===== config.mk =====
export PLATFORM = asap7
export DESIGN_NAME = mem_port_arbiter_flat
export DESIGN_NICKNAME = d
export VERILOG_FILES = /design/src/rtl/mem_port_arbiter_pkg.sv /design/src/rtl/mem_port_arbiter_if.sv /design/src/rtl/mem_port_arbiter_demux.sv /design/src/rtl/mem_port_arbiter.sv /design/src/flat_wrapper.sv
export SDC_FILE = /design/constraint.sdc
export NUM_CORES = 1
export LEC_CHECK = 0
export BUFFER_PORTS_ARGS = -buffer_cell BUFx2_ASAP7_75t_R
export CAP_MARGIN = 10
export CORE_AREA = 1 1 29.4 29.6
export CORNER = BC
export CTS_CLUSTER_DIAMETER = 15
export CTS_CLUSTER_SIZE = 24
export DETAILED_ROUTE_END_ITERATION = 8
export DIE_AREA = 0 0 30.4 30.6
export HOLD_SLACK_MARGIN = 3.0
export PLACE_DENSITY = 0.58
export SETUP_SLACK_MARGIN = 5.0
export SYNTH_ARGS = -nofsm -noshare
export SYNTH_HDL_FRONTEND = slang
export SYNTH_HIERARCHICAL = 1
export SYNTH_MINIMUM_KEEP_SIZE = 0
export SYNTH_SLANG_ARGS = --single-unit

===== constraint.sdc =====
# times in ps, capacitances in fF
create_clock -name clk -period 440 [get_ports clk]
set_clock_uncertainty 5 [all_clocks]
set_input_delay 44 -clock clk [delete_from_list [all_inputs] [get_ports clk]]
set_output_delay 44 -clock clk [all_outputs]
set_load 2 [all_outputs]

===== src/rtl/mem_port_arbiter_pkg.sv =====
// Shared types for the two-requester memory port arbiter: FSM encoding, requester ids, default widths.
// Pure declarations, no timing of its own.
package mem_port_arbiter_pkg;

  localparam int DEF_ADDR_W = 32;
  localparam int DEF_LINE_W = 128;

  typedef enum logic [1:0] {
    IDLE = 2'd0,
    BUSY = 2'd1,
    RESP = 2'd2
  } state_t;

  localparam logic REQ_ICACHE = 1'b0;
  localparam logic REQ_DCACHE = 1'b1;

  // Round-robin pick: on a tie the requester that was not granted last time wins.
  function automatic logic pick_winner(input logic r0, input logic r1, input logic last_grant);
    if (r0 && r1) return ~last_grant;
    return r1 ? REQ_DCACHE : REQ_ICACHE;
  endfunction

endpackage


===== src/rtl/mem_port_arbiter_if.sv =====
// Requester and memory-side signal bundle of the arbiter.
// slave = arbiter's view, master = the caches/memory environment's view.
interface mem_port_arbiter_if #(
  parameter int ADDR_W = 32,
  parameter int LINE_W = 128
);
  logic              req0;
  logic              req1;
  logic [ADDR_W-1:0] addr0;
  logic [ADDR_W-1:0] addr1;
  logic              we0;
  logic              we1;
  logic [LINE_W-1:0] wdata0;
  logic [LINE_W-1:0] wdata1;
  logic              resp_valid0;
  logic              resp_valid1;
  logic [LINE_W-1:0] resp_data0;
  logic [LINE_W-1:0] resp_data1;
  logic              mem_req;
  logic [ADDR_W-1:0] mem_addr;
  logic              mem_we;
  logic [LINE_W-1:0] mem_wdata;
  logic              mem_ack;
  logic [LINE_W-1:0] mem_rdata;
  logic              busy;
  logic              owner;

  modport slave (
    input  req0, req1, addr0, addr1, we0, we1, wdata0, wdata1, mem_ack, mem_rdata,
    output resp_valid0, resp_valid1, resp_data0, resp_data1,
    output mem_req, mem_addr, mem_we, mem_wdata, busy, owner
  );

  modport master (
    output req0, req1, addr0, addr1, we0, we1, wdata0, wdata1, mem_ack, mem_rdata,
    input  resp_valid0, resp_valid1, resp_data0, resp_data1,
    input  mem_req, mem_addr, mem_we, mem_wdata, busy, owner
  );

endinterface


===== src/rtl/mem_port_arbiter_demux.sv =====
// 1-to-2 demux: steers din to the selected output, the other output is held at zero.
// Purely combinational, no flow control.
module mem_port_arbiter_demux #(
  parameter int N = 128
) (
  input  logic [N-1:0] din,
  input  logic         sel,
  output logic [N-1:0] dout0,
  output logic [N-1:0] dout1
);

  assign dout0 = sel ? '0  : din;
  assign dout1 = sel ? din : '0;

endmodule


===== src/rtl/mem_port_arbiter.sv =====
// Shares one memory port between icache (0) and dcache (1), round-robin, one transaction in flight.
// Grant -> mem_req next cycle; mem_ack -> one-cycle resp_valid next cycle; requests wait while busy.
module mem_port_arbiter
  import mem_port_arbiter_pkg::*;
#(
  parameter int ADDR_W = DEF_ADDR_W,
  parameter int LINE_W = DEF_LINE_W
) (
  input logic              clk,
  input logic              rst_n,
  mem_port_arbiter_if.slave bus
);

  state_t            state_q, state_d;
  logic              last_grant_q;
  logic              owner_q;
  logic              winner;
  logic              any_req;
  logic [ADDR_W-1:0] addr_q;
  logic              we_q;
  logic [LINE_W-1:0] wdata_q;
  logic [LINE_W-1:0] rdata_q;
  logic [LINE_W-1:0] resp_in;
  logic              resp_vld;

  assign any_req = bus.req0 | bus.req1;
  assign winner  = pick_winner(bus.req0, bus.req1, last_grant_q);

  always_comb begin
    state_d = state_q;
    case (state_q)
      IDLE:    if (any_req) state_d = BUSY;
      BUSY:    if (bus.mem_ack) state_d = RESP;
      RESP:    state_d = IDLE;
      default: state_d = IDLE;
    endcase
  end

  always_ff @(posedge clk) begin
    if (!rst_n) begin
      state_q      <= IDLE;
      last_grant_q <= REQ_DCACHE;
      owner_q      <= REQ_ICACHE;
      addr_q       <= '0;
      we_q         <= 1'b0;
      wdata_q      <= '0;
      rdata_q      <= '0;
    end else begin
      state_q <= state_d;
      // Request fields are captured once at grant so the port stays stable while busy.
      if (state_q == IDLE && any_req) begin
        owner_q      <= winner;
        last_grant_q <= winner;
        addr_q       <= (winner == REQ_DCACHE) ? bus.addr1  : bus.addr0;
        we_q         <= (winner == REQ_DCACHE) ? bus.we1    : bus.we0;
        wdata_q      <= (winner == REQ_DCACHE) ? bus.wdata1 : bus.wdata0;
      end
      if (state_q == BUSY && bus.mem_ack) rdata_q <= bus.mem_rdata;
    end
  end

  // Outputs decode registered state only; nothing flows straight from inputs.
  assign resp_vld = (state_q == RESP);
  assign resp_in  = resp_vld ? rdata_q : '0;

  mem_port_arbiter_demux #(.N(LINE_W)) u_data_demux (
    .din   (resp_in),
    .sel   (owner_q),
    .dout0 (bus.resp_data0),
    .dout1 (bus.resp_data1)
  );

  mem_port_arbiter_demux #(.N(1)) u_valid_demux (
    .din   (resp_vld),
    .sel   (owner_q),
    .dout0 (bus.resp_valid0),
    .dout1 (bus.resp_valid1)
  );

  assign bus.mem_req   = (state_q == BUSY);
  assign bus.mem_addr  = addr_q;
  assign bus.mem_we    = we_q;
  assign bus.mem_wdata = wdata_q;
  assign bus.busy      = (state_q != IDLE);
  assign bus.owner     = owner_q;

endmodule


===== src/flat_wrapper.sv =====
// flat-port wrapper written by rule: the top's interface ports become plain ports
module mem_port_arbiter_flat import mem_port_arbiter_pkg::*;
#(
  parameter int ADDR_W = DEF_ADDR_W,
  parameter int LINE_W = DEF_LINE_W
)
  (clk, rst_n, bus_req0, bus_req1, bus_addr0, bus_addr1, bus_we0, bus_we1, bus_wdata0, bus_wdata1, bus_mem_ack, bus_mem_rdata, bus_resp_valid0, bus_resp_valid1, bus_resp_data0, bus_resp_data1, bus_mem_req, bus_mem_addr, bus_mem_we, bus_mem_wdata, bus_busy, bus_owner);
  mem_port_arbiter_if #(.ADDR_W(ADDR_W), .LINE_W(LINE_W)) bus_i ();
  input logic clk;
  input logic rst_n;
  input wire logic [$bits(bus_i.req0)-1:0] bus_req0;
  input wire logic [$bits(bus_i.req1)-1:0] bus_req1;
  input wire logic [$bits(bus_i.addr0)-1:0] bus_addr0;
  input wire logic [$bits(bus_i.addr1)-1:0] bus_addr1;
  input wire logic [$bits(bus_i.we0)-1:0] bus_we0;
  input wire logic [$bits(bus_i.we1)-1:0] bus_we1;
  input wire logic [$bits(bus_i.wdata0)-1:0] bus_wdata0;
  input wire logic [$bits(bus_i.wdata1)-1:0] bus_wdata1;
  input wire logic [$bits(bus_i.mem_ack)-1:0] bus_mem_ack;
  input wire logic [$bits(bus_i.mem_rdata)-1:0] bus_mem_rdata;
  output wire logic [$bits(bus_i.resp_valid0)-1:0] bus_resp_valid0;
  output wire logic [$bits(bus_i.resp_valid1)-1:0] bus_resp_valid1;
  output wire logic [$bits(bus_i.resp_data0)-1:0] bus_resp_data0;
  output wire logic [$bits(bus_i.resp_data1)-1:0] bus_resp_data1;
  output wire logic [$bits(bus_i.mem_req)-1:0] bus_mem_req;
  output wire logic [$bits(bus_i.mem_addr)-1:0] bus_mem_addr;
  output wire logic [$bits(bus_i.mem_we)-1:0] bus_mem_we;
  output wire logic [$bits(bus_i.mem_wdata)-1:0] bus_mem_wdata;
  output wire logic [$bits(bus_i.busy)-1:0] bus_busy;
  output wire logic [$bits(bus_i.owner)-1:0] bus_owner;
  assign bus_i.req0 = bus_req0;
  assign bus_i.req1 = bus_req1;
  assign bus_i.addr0 = bus_addr0;
  assign bus_i.addr1 = bus_addr1;
  assign bus_i.we0 = bus_we0;
  assign bus_i.we1 = bus_we1;
  assign bus_i.wdata0 = bus_wdata0;
  assign bus_i.wdata1 = bus_wdata1;
  assign bus_i.mem_ack = bus_mem_ack;
  assign bus_i.mem_rdata = bus_mem_rdata;
  assign bus_resp_valid0 = bus_i.resp_valid0;
  assign bus_resp_valid1 = bus_i.resp_valid1;
  assign bus_resp_data0 = bus_i.resp_data0;
  assign bus_resp_data1 = bus_i.resp_data1;
  assign bus_mem_req = bus_i.mem_req;
  assign bus_mem_addr = bus_i.mem_addr;
  assign bus_mem_we = bus_i.mem_we;
  assign bus_mem_wdata = bus_i.mem_wdata;
  assign bus_busy = bus_i.busy;
  assign bus_owner = bus_i.owner;
  mem_port_arbiter #(.ADDR_W(ADDR_W), .LINE_W(LINE_W)) u_core (.clk(clk), .rst_n(rst_n), .bus(bus_i));
endmodule

==> results of run 1 <==
-- per-stage QoR --
stage	setup WS, ps	hold slack (ps)	std cells	cell area (um2)
4_1_cts	75.7	1.45	3549	343
5_1_grt	40.4	3.05	3563	344
3_5_place_dp	148	46.4	2938	294
2_1_floorplan	227	44.4	1938	234
6_report	43.0	7.50	3563	344
3_3_place_gp	157	46.1	2937	294
-- routing by layer --
metal	routed length, um	part of all wire, %	GRT usage [%]
M2	3160	38	22.6
M3	3550	43	18.9
M4	1140	14	5.49
M5	420	5.1	2.84
M6	0	0	0
M7	0	0	0
-- synth_stat cells --
| master | instances |
|---|---|
| AND3x1 | 1 |
| DFFHQNx1 | 293 |
| AO221x1 | 1 |
| BUFx4f | 3 |
| NOR2x1 | 129 |
| INVx2 | 1 |
| OR3x1 | 1 |
| OA21x2 | 324 |
| BUFx12f | 6 |
| AOI21x1 | 1 |
| OAI21x1 | 1 |
| INVx1 | 170 |
| AND2x4 | 47 |
| OA211x2 | 128 |
| BUFx2 | 118 |
| AO21x1 | 162 |
| BUFx6f | 17 |
| BUFx3 | 29 |
| AO32x1 | 1 |
| INVx4 | 1 |
| NAND2x1 | 129 |
| AND2x2 | 375 |
-- sequential cells by signal (all words and copies together) (netlist names) --
name                  count
u_core/bus.mem_wdata    128
u_core/bus.mem_we         1
u_core/bus.mem_addr      32
u_core/bus.owner          1
u_core/rdata_q          128
u_core/last_grant_q       1
u_core/state_q            2
-- power by group through the flow --
| stage | Sequential (mW) | Combinational [mW] | Clock (mW) |
|---|---|---|---|
| after floorplan | 1.22 | 0.592 | 0 |
| after global placement | 1.23 | 0.789 | 0 |
| after detailed placement | 1.23 | 0.792 | 0 |
| after CTS | 1.20 | 0.950 | 0.706 |
| after global routing | 1.20 | 1.00 | 0.734 |
| final | 1.20 | 0.961 | 0.692 |
-- final cells by class --
class / count / area [um2]
inverter: 172 / 7.60
clock buffer: 18 / 5.09
multi-input combinational: 1300 / 125
clock inverter: 1 / 0.408
fill: 4084 / 460
sequential: 293 / 85.4
tap: 263 / 7.67
timing repair buffer: 1516 / 113
-- cells by family (layout without fill, tap and decap cells) --
family | count (synthesis) | after routing | synth area share [%]
AND/OR/NAND/NOR | 682 | 682 | 26.7
AO/OA/AOI/OAI | 618 | 618 | 26.8
buffers and inverters | 345 | 1707 | 9.90
flip-flops | 293 | 293 | 36.6
-- how the worst min path moves through the flow --
stage,startpoint,to,slack (ps)
after floorplan,u_core/last_grant_q,u_core/last_grant_q,44
after CTS,bus_wdata0[122],u_core/bus.mem_wdata[122],1
after global placement,u_core/last_grant_q,u_core/last_grant_q,46
after global routing,bus_addr0[3],u_core/bus.mem_addr[3],3
after detailed placement,u_core/last_grant_q,u_core/last_grant_q,46
final,bus_wdata1[54],u_core/bus.mem_wdata[54],7
-- critical path, cell delays in order (launching register included) --
cell and delay, ps:
DFFHQNx1 48, INVx1 17, NAND2x2 52, BUFx24 39, NOR2x1 28, AND2x2 22, BUFx2 16
-- timing repair --
item,CTS,global route
endpoints found under the hold margin,290,14
gates resized for setup,0,0
hold buffers,592,14
-- cells in the final DEF, fill, tap and decap left out, drive strengths merged --
cell     count
BUF       1534
AND2       422
OA21       324
DFFHQN     293
INV        172
AO21       162
NOR2       129
NAND2      129
OA211      128
CKINVDC      1
AOI21        1
OAI21        1
OR3          1
AND3         1
AO221        1
AO32         1
==> impl_metrics.env, run 1 <==
export IMPL_grt_max_degree=93
export IMPL_r2r_start="u_core/state_q[0]"
export IMPL_critPathLaunchType="flop"
export IMPL_worstMarginPinSlew_ps=242
export IMPL_crit_path_start="u_core/state_q[1]"
export IMPL_drv_cap=0
export IMPL_rsz0062_at_grt="no"
export IMPL_grt_usage_pct=10.2
export IMPL_rrSetupSlack_ps=146
export IMPL_p_per_area_nw_per_um2=8280
export IMPL_holdPathStages=4
export IMPL_cts_setup_buffers=0
export IMPL_cts_tree="built"
export IMPL_p_total_mw=2.85
export IMPL_period_minus_slack_ps=397
export IMPL_clk_path_buf_depth=3
export IMPL_clockRootBuffer="BUFx8"
export IMPL_end_kind="output pin"
export IMPL_syn_area_um2=234
export IMPL_yosys_warnings=35
export IMPL_synth_top_area_cell="DFFHQNx1"
export IMPL_synth_top_area_share_pct=36.6
export IMPL_clk_pin_slew_worst_paths_ps=21
export IMPL_hold_viol_final=0
export IMPL_setup_viol=0
export IMPL_htree_num_levels=1
export IMPL_area_delta_synth_final_pct=47.3
export IMPL_worst_r2r_path_depth=6
export IMPL_detail_route_drc_violations=0
export IMPL_utilization_pct=42.8
export IMPL_numPortBuffers=876
export IMPL_drive_gt1_share_pct=73.2
export IMPL_synth_cell_types=22
export IMPL_rows=105
export IMPL_yosys_top_cells_area="DFFHQNx1 (37%), OA21x2 (14%), AND2x2 (14%)"
export IMPL_synth_fp_nets=2393
export IMPL_clk_latency_ps=66
export IMPL_grt_pass1_wl_um=12100
export IMPL_pin_count=877
export IMPL_dp_hpwl_um=6160
export IMPL_vias=22700
export IMPL_power_leakage_nw=224
export IMPL_fmax_ghz=2.52
export IMPL_p_comb_share_pct=33.7
export IMPL_r2r_end="u_core/bus.mem_addr[21]"
export IMPL_p_sw_uw=820
export IMPL_ant_nets=0
export IMPL_cp_endpoint="bus_resp_data1[100]"
export IMPL_die_h_um=30.6
export IMPL_outcome="finished clean"
export IMPL_antenna_cells=0
export IMPL_dieArea_um2=930
export IMPL_dieWidth_um=30.4
export IMPL_first_pass_iters=4
export IMPL_drt_initial_drc_count=489
export IMPL_sequentialPowerShare_pct=42.0
export IMPL_core_area_um2=804
export IMPL_wl_um=8280
export IMPL_switching_share_pct=28.8
export IMPL_finalNetCount=3754
export IMPL_arrival_ps=348
export IMPL_avgSynthCellArea_um2=0.121
export IMPL_grt_pass1_vias=22000
export IMPL_yosysSeqAreaShare_pct=36.6
export IMPL_pwr_share_clk_pct=24.3
export IMPL_drt_wirelength_per_cell_um=2.32
export IMPL_hold_path_class="in -> reg"
export IMPL_cp_required_ps=391
export IMPL_peakVddDrop_mv=3.49
export IMPL_slew_violations=0
export IMPL_post_route_period_util_pct=90.2
export IMPL_viasPerCell=6.38
export IMPL_ys_seq_elements=293
export IMPL_place_gp_congestion=0.609
export IMPL_syn_inst=1938
export IMPL_tns_ps=0
export IMPL_clock_sinks=293
export IMPL_intPower_mw=2.03
export IMPL_maxSlewHeadroom_pct=24.4
export IMPL_initial_core_util_pct=29.1
export IMPL_crit_type="reg -> out"
export IMPL_grt_ovfl_total=0
export IMPL_cts_buffers=16
export IMPL_worstPathMaxFanout=71
Note: power is estimated with default switching activity, not from simulation.
==> inputs of run 2 (changes only) <==
--- a/config.mk
+++ b/config.mk
@@ -13,7 +13,7 @@
 export CTS_CLUSTER_SIZE = 24
 export DETAILED_ROUTE_END_ITERATION = 8
 export DIE_AREA = 0 0 30.4 30.6
-export HOLD_SLACK_MARGIN = 3.0
+export HOLD_SLACK_MARGIN = 10.0
 export PLACE_DENSITY = 0.58
 export SETUP_SLACK_MARGIN = 5.0
 export SYNTH_ARGS = -nofsm -noshare
==> impl_metrics.env, run 2 (synthesis gave the netlist of run 1 again) <==
export IMPL_core_area_um2=804
export IMPL_slew_violations=0
export IMPL_route_m3_wl_um=3780
export IMPL_hold_viol_final=0
export IMPL_post_route_period_util_pct=90.1
export IMPL_clock_sinks=293
export IMPL_place_gp_congestion=0.609
export IMPL_maxSlewHeadroom_pct=33.8
export IMPL_grt_pass1_wl_um=12100
export IMPL_first_pass_iters=4
export IMPL_rsz0062_at_grt="no"
export IMPL_fmax_ghz=2.52
export IMPL_die_h_um=30.6
export IMPL_dieWidth_um=30.4
export IMPL_numPortBuffers=876
export IMPL_wl_m2_um=3210
export IMPL_worstMarginPinSlew_ps=212
export IMPL_p_per_area_nw_per_um2=7940
export IMPL_p_comb_share_pct=35.3
export IMPL_switching_share_pct=28.8
export IMPL_arrival_ps=347
export IMPL_detail_route_drc_violations=0
export IMPL_critPathLaunchType="flop"
export IMPL_drive_gt1_share_pct=75.6
export IMPL_drv_cap=0
export IMPL_cts_setup_buffers=0
export IMPL_worstPathMaxFanout=71
export IMPL_pin_count=877
export IMPL_clk_path_buf_depth=3
export IMPL_crit_type="reg -> out"
export IMPL_power_leakage_nw=239
export IMPL_cts_tree="built"
export IMPL_rows=105
export IMPL_holdPathStages=4
export IMPL_initial_core_util_pct=29.1
export IMPL_ant_nets=0
export IMPL_wl_um=8550
export IMPL_fill_cells=3930
export IMPL_final_cell_mix="BUFx2 (1810), AND2x2 (375), OA21x2 (324), DFFHQNx1 (293), INVx1 (169)"
export IMPL_area_delta_synth_final_pct=57.5
export IMPL_dp_cells=2938
export IMPL_vias=24000
export IMPL_pwr_share_clk_pct=23.7
export IMPL_peakVddDrop_mv=3.79
export IMPL_hold_path_class="in -> reg"
export IMPL_clk_latency_ps=66
export IMPL_grt_usage_pct=10.1
export IMPL_dieArea_um2=930
export IMPL_outcome="finished clean"
export IMPL_htree_num_levels=1
export IMPL_grt_max_degree=93
export IMPL_grt_ovfl_total=0
export IMPL_drt_wirelength_per_cell_um=2.20
export IMPL_end_kind="output pin"
export IMPL_cp_required_ps=391
export IMPL_sequentialPowerShare_pct=41.0
export IMPL_dp_hpwl_um=6160
export IMPL_drt_initial_drc_count=484
export IMPL_antenna_cells=0
export IMPL_finalNetCount=4082
export IMPL_period_minus_slack_ps=396
export IMPL_tns_ps=0
export IMPL_setup_viol=0
export IMPL_layout_commonest_cell="BUFx2"
export IMPL_viasPerCell=6.17
export IMPL_fin_cells=3891
export IMPL_clockRootBuffer="BUFx8"
export IMPL_intPower_mw=2.08
export IMPL_cts_buffers=16
export IMPL_grt_pass1_vias=22000
export IMPL_worst_r2r_path_depth=6
export IMPL_wl_m4_um=1150
export IMPL_clk_pin_slew_worst_paths_ps=14
export IMPL_p_sw_uw=842
[run 2: cell count changes in the layout (fill, tap and decap cells not counted), sizes merged]
cell,before,now
BUF,1534,1862
[run 2: through the flow]
stage               hold WS (ps)  total power [mW]  instance area, um2  setup WS [ps]  utilization (%)
finish                      13.2              2.92                 368           43.5             45.8
global route                10.0              3.01                 368           40.7             45.8
global placement            46.1              2.02                 294            157             36.6
CTS                        -5.36              2.84                 343           75.7             42.7
floorplan                   44.4              1.81                 234            227                -
detailed placement          46.4              2.02                 294            148             36.6
[run 2: power groups by stage]
stage	clock network [mW]	registers, mW	logic [mW]
2_1_floorplan	0	1.22	0.592
3_3_place_gp	0	1.23	0.789
3_5_place_dp	0	1.23	0.792
4_1_cts	0.706	1.20	0.938
5_1_grt	0.734	1.20	1.07
6_report	0.693	1.20	1.03
[run 2: final timing paths]
kind | from | slack [ps] | to
worst max register to register | u_core/state_q[1] | 152 | u_core/rdata_q[55]
worst min-delay path | bus_wdata1[7] | 13 | u_core/bus.mem_wdata[7]
worst max-delay path | u_core/state_q[1] | 44 | bus_resp_data1[100]
worst min register to register | u_core/last_grant_q | 47 | u_core/last_grant_q
[run 2: worst max-delay path, stage by stage, from the launching register on]
cell and delay, ps:
DFFHQNx1 48, INVx1 17, NAND2x2 53, BUFx24 39
NOR2x1 28, AND2x2 22, BUFx2 16
[run 2: what timing repair did]
item	in CTS	in global routing
hold buffers	592	342
hold endpoints to repair	290	161
resized for setup	0	0
endpoints found under the setup margin	0	0
[run 2: layer usage]
layer  vias to the layer above  global-route usage, %  part of all wire, %
M7                           -                      0                    0
M3                        1754                   18.9                   44
M6                           0                      0                    0
M2                       12300                   22.3                   38
M5                           0                   2.78                  4.8
M1                        9598                      -                    -
M4                         399                   5.82                   13
[run 2: final cells by class]
type | count | area [um2] | area share (%)
tap | 263 | 7.67 | 2.08
clock buffer | 18 | 5.09 | 1.38
timing repair buffer | 1844 | 137 | 37.1
clock inverter | 1 | 0.408 | 0.111
sequential | 293 | 85.4 | 23.2
inverter | 172 | 7.60 | 2.06
multi-input combinational | 1300 | 125 | 34.0
==> inputs of run 3 (changes only) <==
==> constraint.sdc (replaced) <==
# times in ps, capacitances in fF
create_clock -name clk -period 440 [get_ports clk]
set_clock_uncertainty 5 [all_clocks]
set_input_delay 22 -clock clk [delete_from_list [all_inputs] [get_ports clk]]
set_output_delay 22 -clock clk [all_outputs]
set_load 2 [all_outputs]
==> impl_metrics.env, run 3 (synthesis gave the netlist of run 1 again) <==
export IMPL_outcome="complete, but fails checks"
export IMPL_failed_checks="hold timing, slew limit"
export IMPL_drive_gt1_share_pct=77.8
export IMPL_finalNetCount=4445
export IMPL_critPathLaunchType="flop"
export IMPL_pin_count=877
export IMPL_layout_commonest_cell="BUFx2"
export IMPL_worstMarginPinSlew_ps=336
export IMPL_fin_cells=4254
export IMPL_cts_tree="built"
export IMPL_ant_nets=0
export IMPL_detail_route_drc_violations=0
export IMPL_end_kind="output pin"
export IMPL_dp_cells=2933
export IMPL_hold_viol_final=91
export IMPL_post_route_period_util_pct=79.1
export IMPL_p_per_area_nw_per_um2=7720
export IMPL_slowest_stage="DFFHQNx1"
export IMPL_dp_hpwl_um=6090
export IMPL_rrSetupSlack_ps=141
export IMPL_first_pass_iters=4
export IMPL_wl_um=9290
export IMPL_dieWidth_um=30.4
export IMPL_dieArea_um2=930
export IMPL_fmax_ghz=2.87
export IMPL_worstPathMaxFanout=54
export IMPL_core_area_um2=804
export IMPL_initial_core_util_pct=29.1
export IMPL_peakVddDrop_mv=3.29
export IMPL_viasPerCell=6.22
export IMPL_crit_type="reg -> out"
export IMPL_timing_final_ws_setup_ps=91.9
export IMPL_p_total_mw=3.04
export IMPL_clock_sinks=293
export IMPL_clk_path_buf_depth=3
export IMPL_power_leakage_nw=254
export IMPL_area_delta_synth_final_pct=68.4
export IMPL_vias=26400
export IMPL_final_cell_mix="BUFx2 (2177), AND2x2 (375), OA21x2 (324), DFFHQNx1 (293), INVx1 (169)"
export IMPL_numPortBuffers=876
export IMPL_rsz0062_at_grt="no"
export IMPL_clockRootBuffer="BUFx8"
export IMPL_cpPeakStageDelay_ps=48
export IMPL_tns_ps=0
export IMPL_rows=105
export IMPL_grt_ovfl_total=0
export IMPL_setup_viol=0
export IMPL_drv_cap=0
export IMPL_slew_violations=43
export IMPL_arrival_ps=321
export IMPL_die_h_um=30.6
export IMPL_antenna_cells=0
export IMPL_grt_pass1_vias=21700
export IMPL_hold_slack_ps=-13.6
export IMPL_clk_pin_slew_worst_paths_ps=16
export IMPL_clk_latency_ps=65
export IMPL_drt_wirelength_per_cell_um=2.18
export IMPL_place_gp_congestion=0.588
export IMPL_hold_path_class="in -> reg"
export IMPL_cts_buffers=16
export IMPL_cp_cell_sequence="INVx1, NAND2x2, BUFx6f, NOR2x1, AND2x2, BUFx2"
export IMPL_preCtsSetupSlack_ps=168
export IMPL_grt_pass1_wl_um=12200
export IMPL_grt_usage_pct=10.2
export IMPL_grt_max_degree=133
export IMPL_cp_required_ps=413
export IMPL_period_minus_slack_ps=348
export IMPL_drt_initial_drc_count=463
export IMPL_cts_resized=0
export IMPL_maxSlewHeadroom_pct=-4.88
export IMPL_htree_num_levels=1
export IMPL_fill_cells=3689
==> run 3: final cells by class <==
type / instances / area (um2) / area share (%)
clock buffer: 17 / 5.02 / 1.28
clock inverter: 2 / 0.467 / 0.119
inverter: 172 / 7.60 / 1.93
multi-input combinational: 1300 / 125 / 31.8
sequential: 293 / 85.4 / 21.7
tap: 263 / 7.67 / 1.95
timing repair buffer: 2207 / 162 / 41.2
==> run 3: worst paths after layout <==
| path | from | endpoint | cells past startpoint |
|---|---|---|---|
| min | bus_wdata1[19] | u_core/bus.mem_wdata[19] | 4 |
| max reg2reg | u_core/state_q[1] | u_core/rdata_q[28] | 6 |
| min reg2reg | u_core/last_grant_q | u_core/last_grant_q | 2 |
| max | u_core/state_q[1] | bus_resp_data0[124] | 6 |
==> run 3: worst max-delay path: cells and delay by family, from the launching register on <==
family	cells	cell delay [ps]
buffers and inverters	3	58
AND/OR/NAND/NOR	3	87
flip-flops	1	48
==> run 3: stage by stage <==
stage          area [um2]  util, %
2_1_floorplan         234        -
3_3_place_gp          293     36.4
3_5_place_dp          293     36.4
4_1_cts               342     42.5
5_1_grt               393     48.9
6_report              393     48.9
==> run 3: per-layer routing <==
metal / track usage, % / vias up / wire length, um
M7: 0 / - / 0
M6: 0 / 0 / 14
M5: 2.73 / 2 / 383
M4: 5.66 / 437 / 1290
M3: 19.5 / 2108 / 4330
M2: 22.3 / 13600 / 3280
M1: - / 10300 / -
==> run 3: what timing repair did <==
| item | in CTS | in global routing |
|---|---|---|
| hold buffers | 592 | 710 |
| hold endpoints to repair | 292 | 292 |
| setup buffers | 0 | 0 |
==> run 3: power breakdown <==
group | switching (mW) | leakage [nW] | internal, mW | total (mW)
Clock | 0.363 | 5.29 | 0.328 | 0.691
Sequential | 0.0500 | 47.3 | 1.15 | 1.20
Combinational | 0.467 | 201 | 0.681 | 1.15
Total | 0.880 | 254 | 2.16 | 3.04
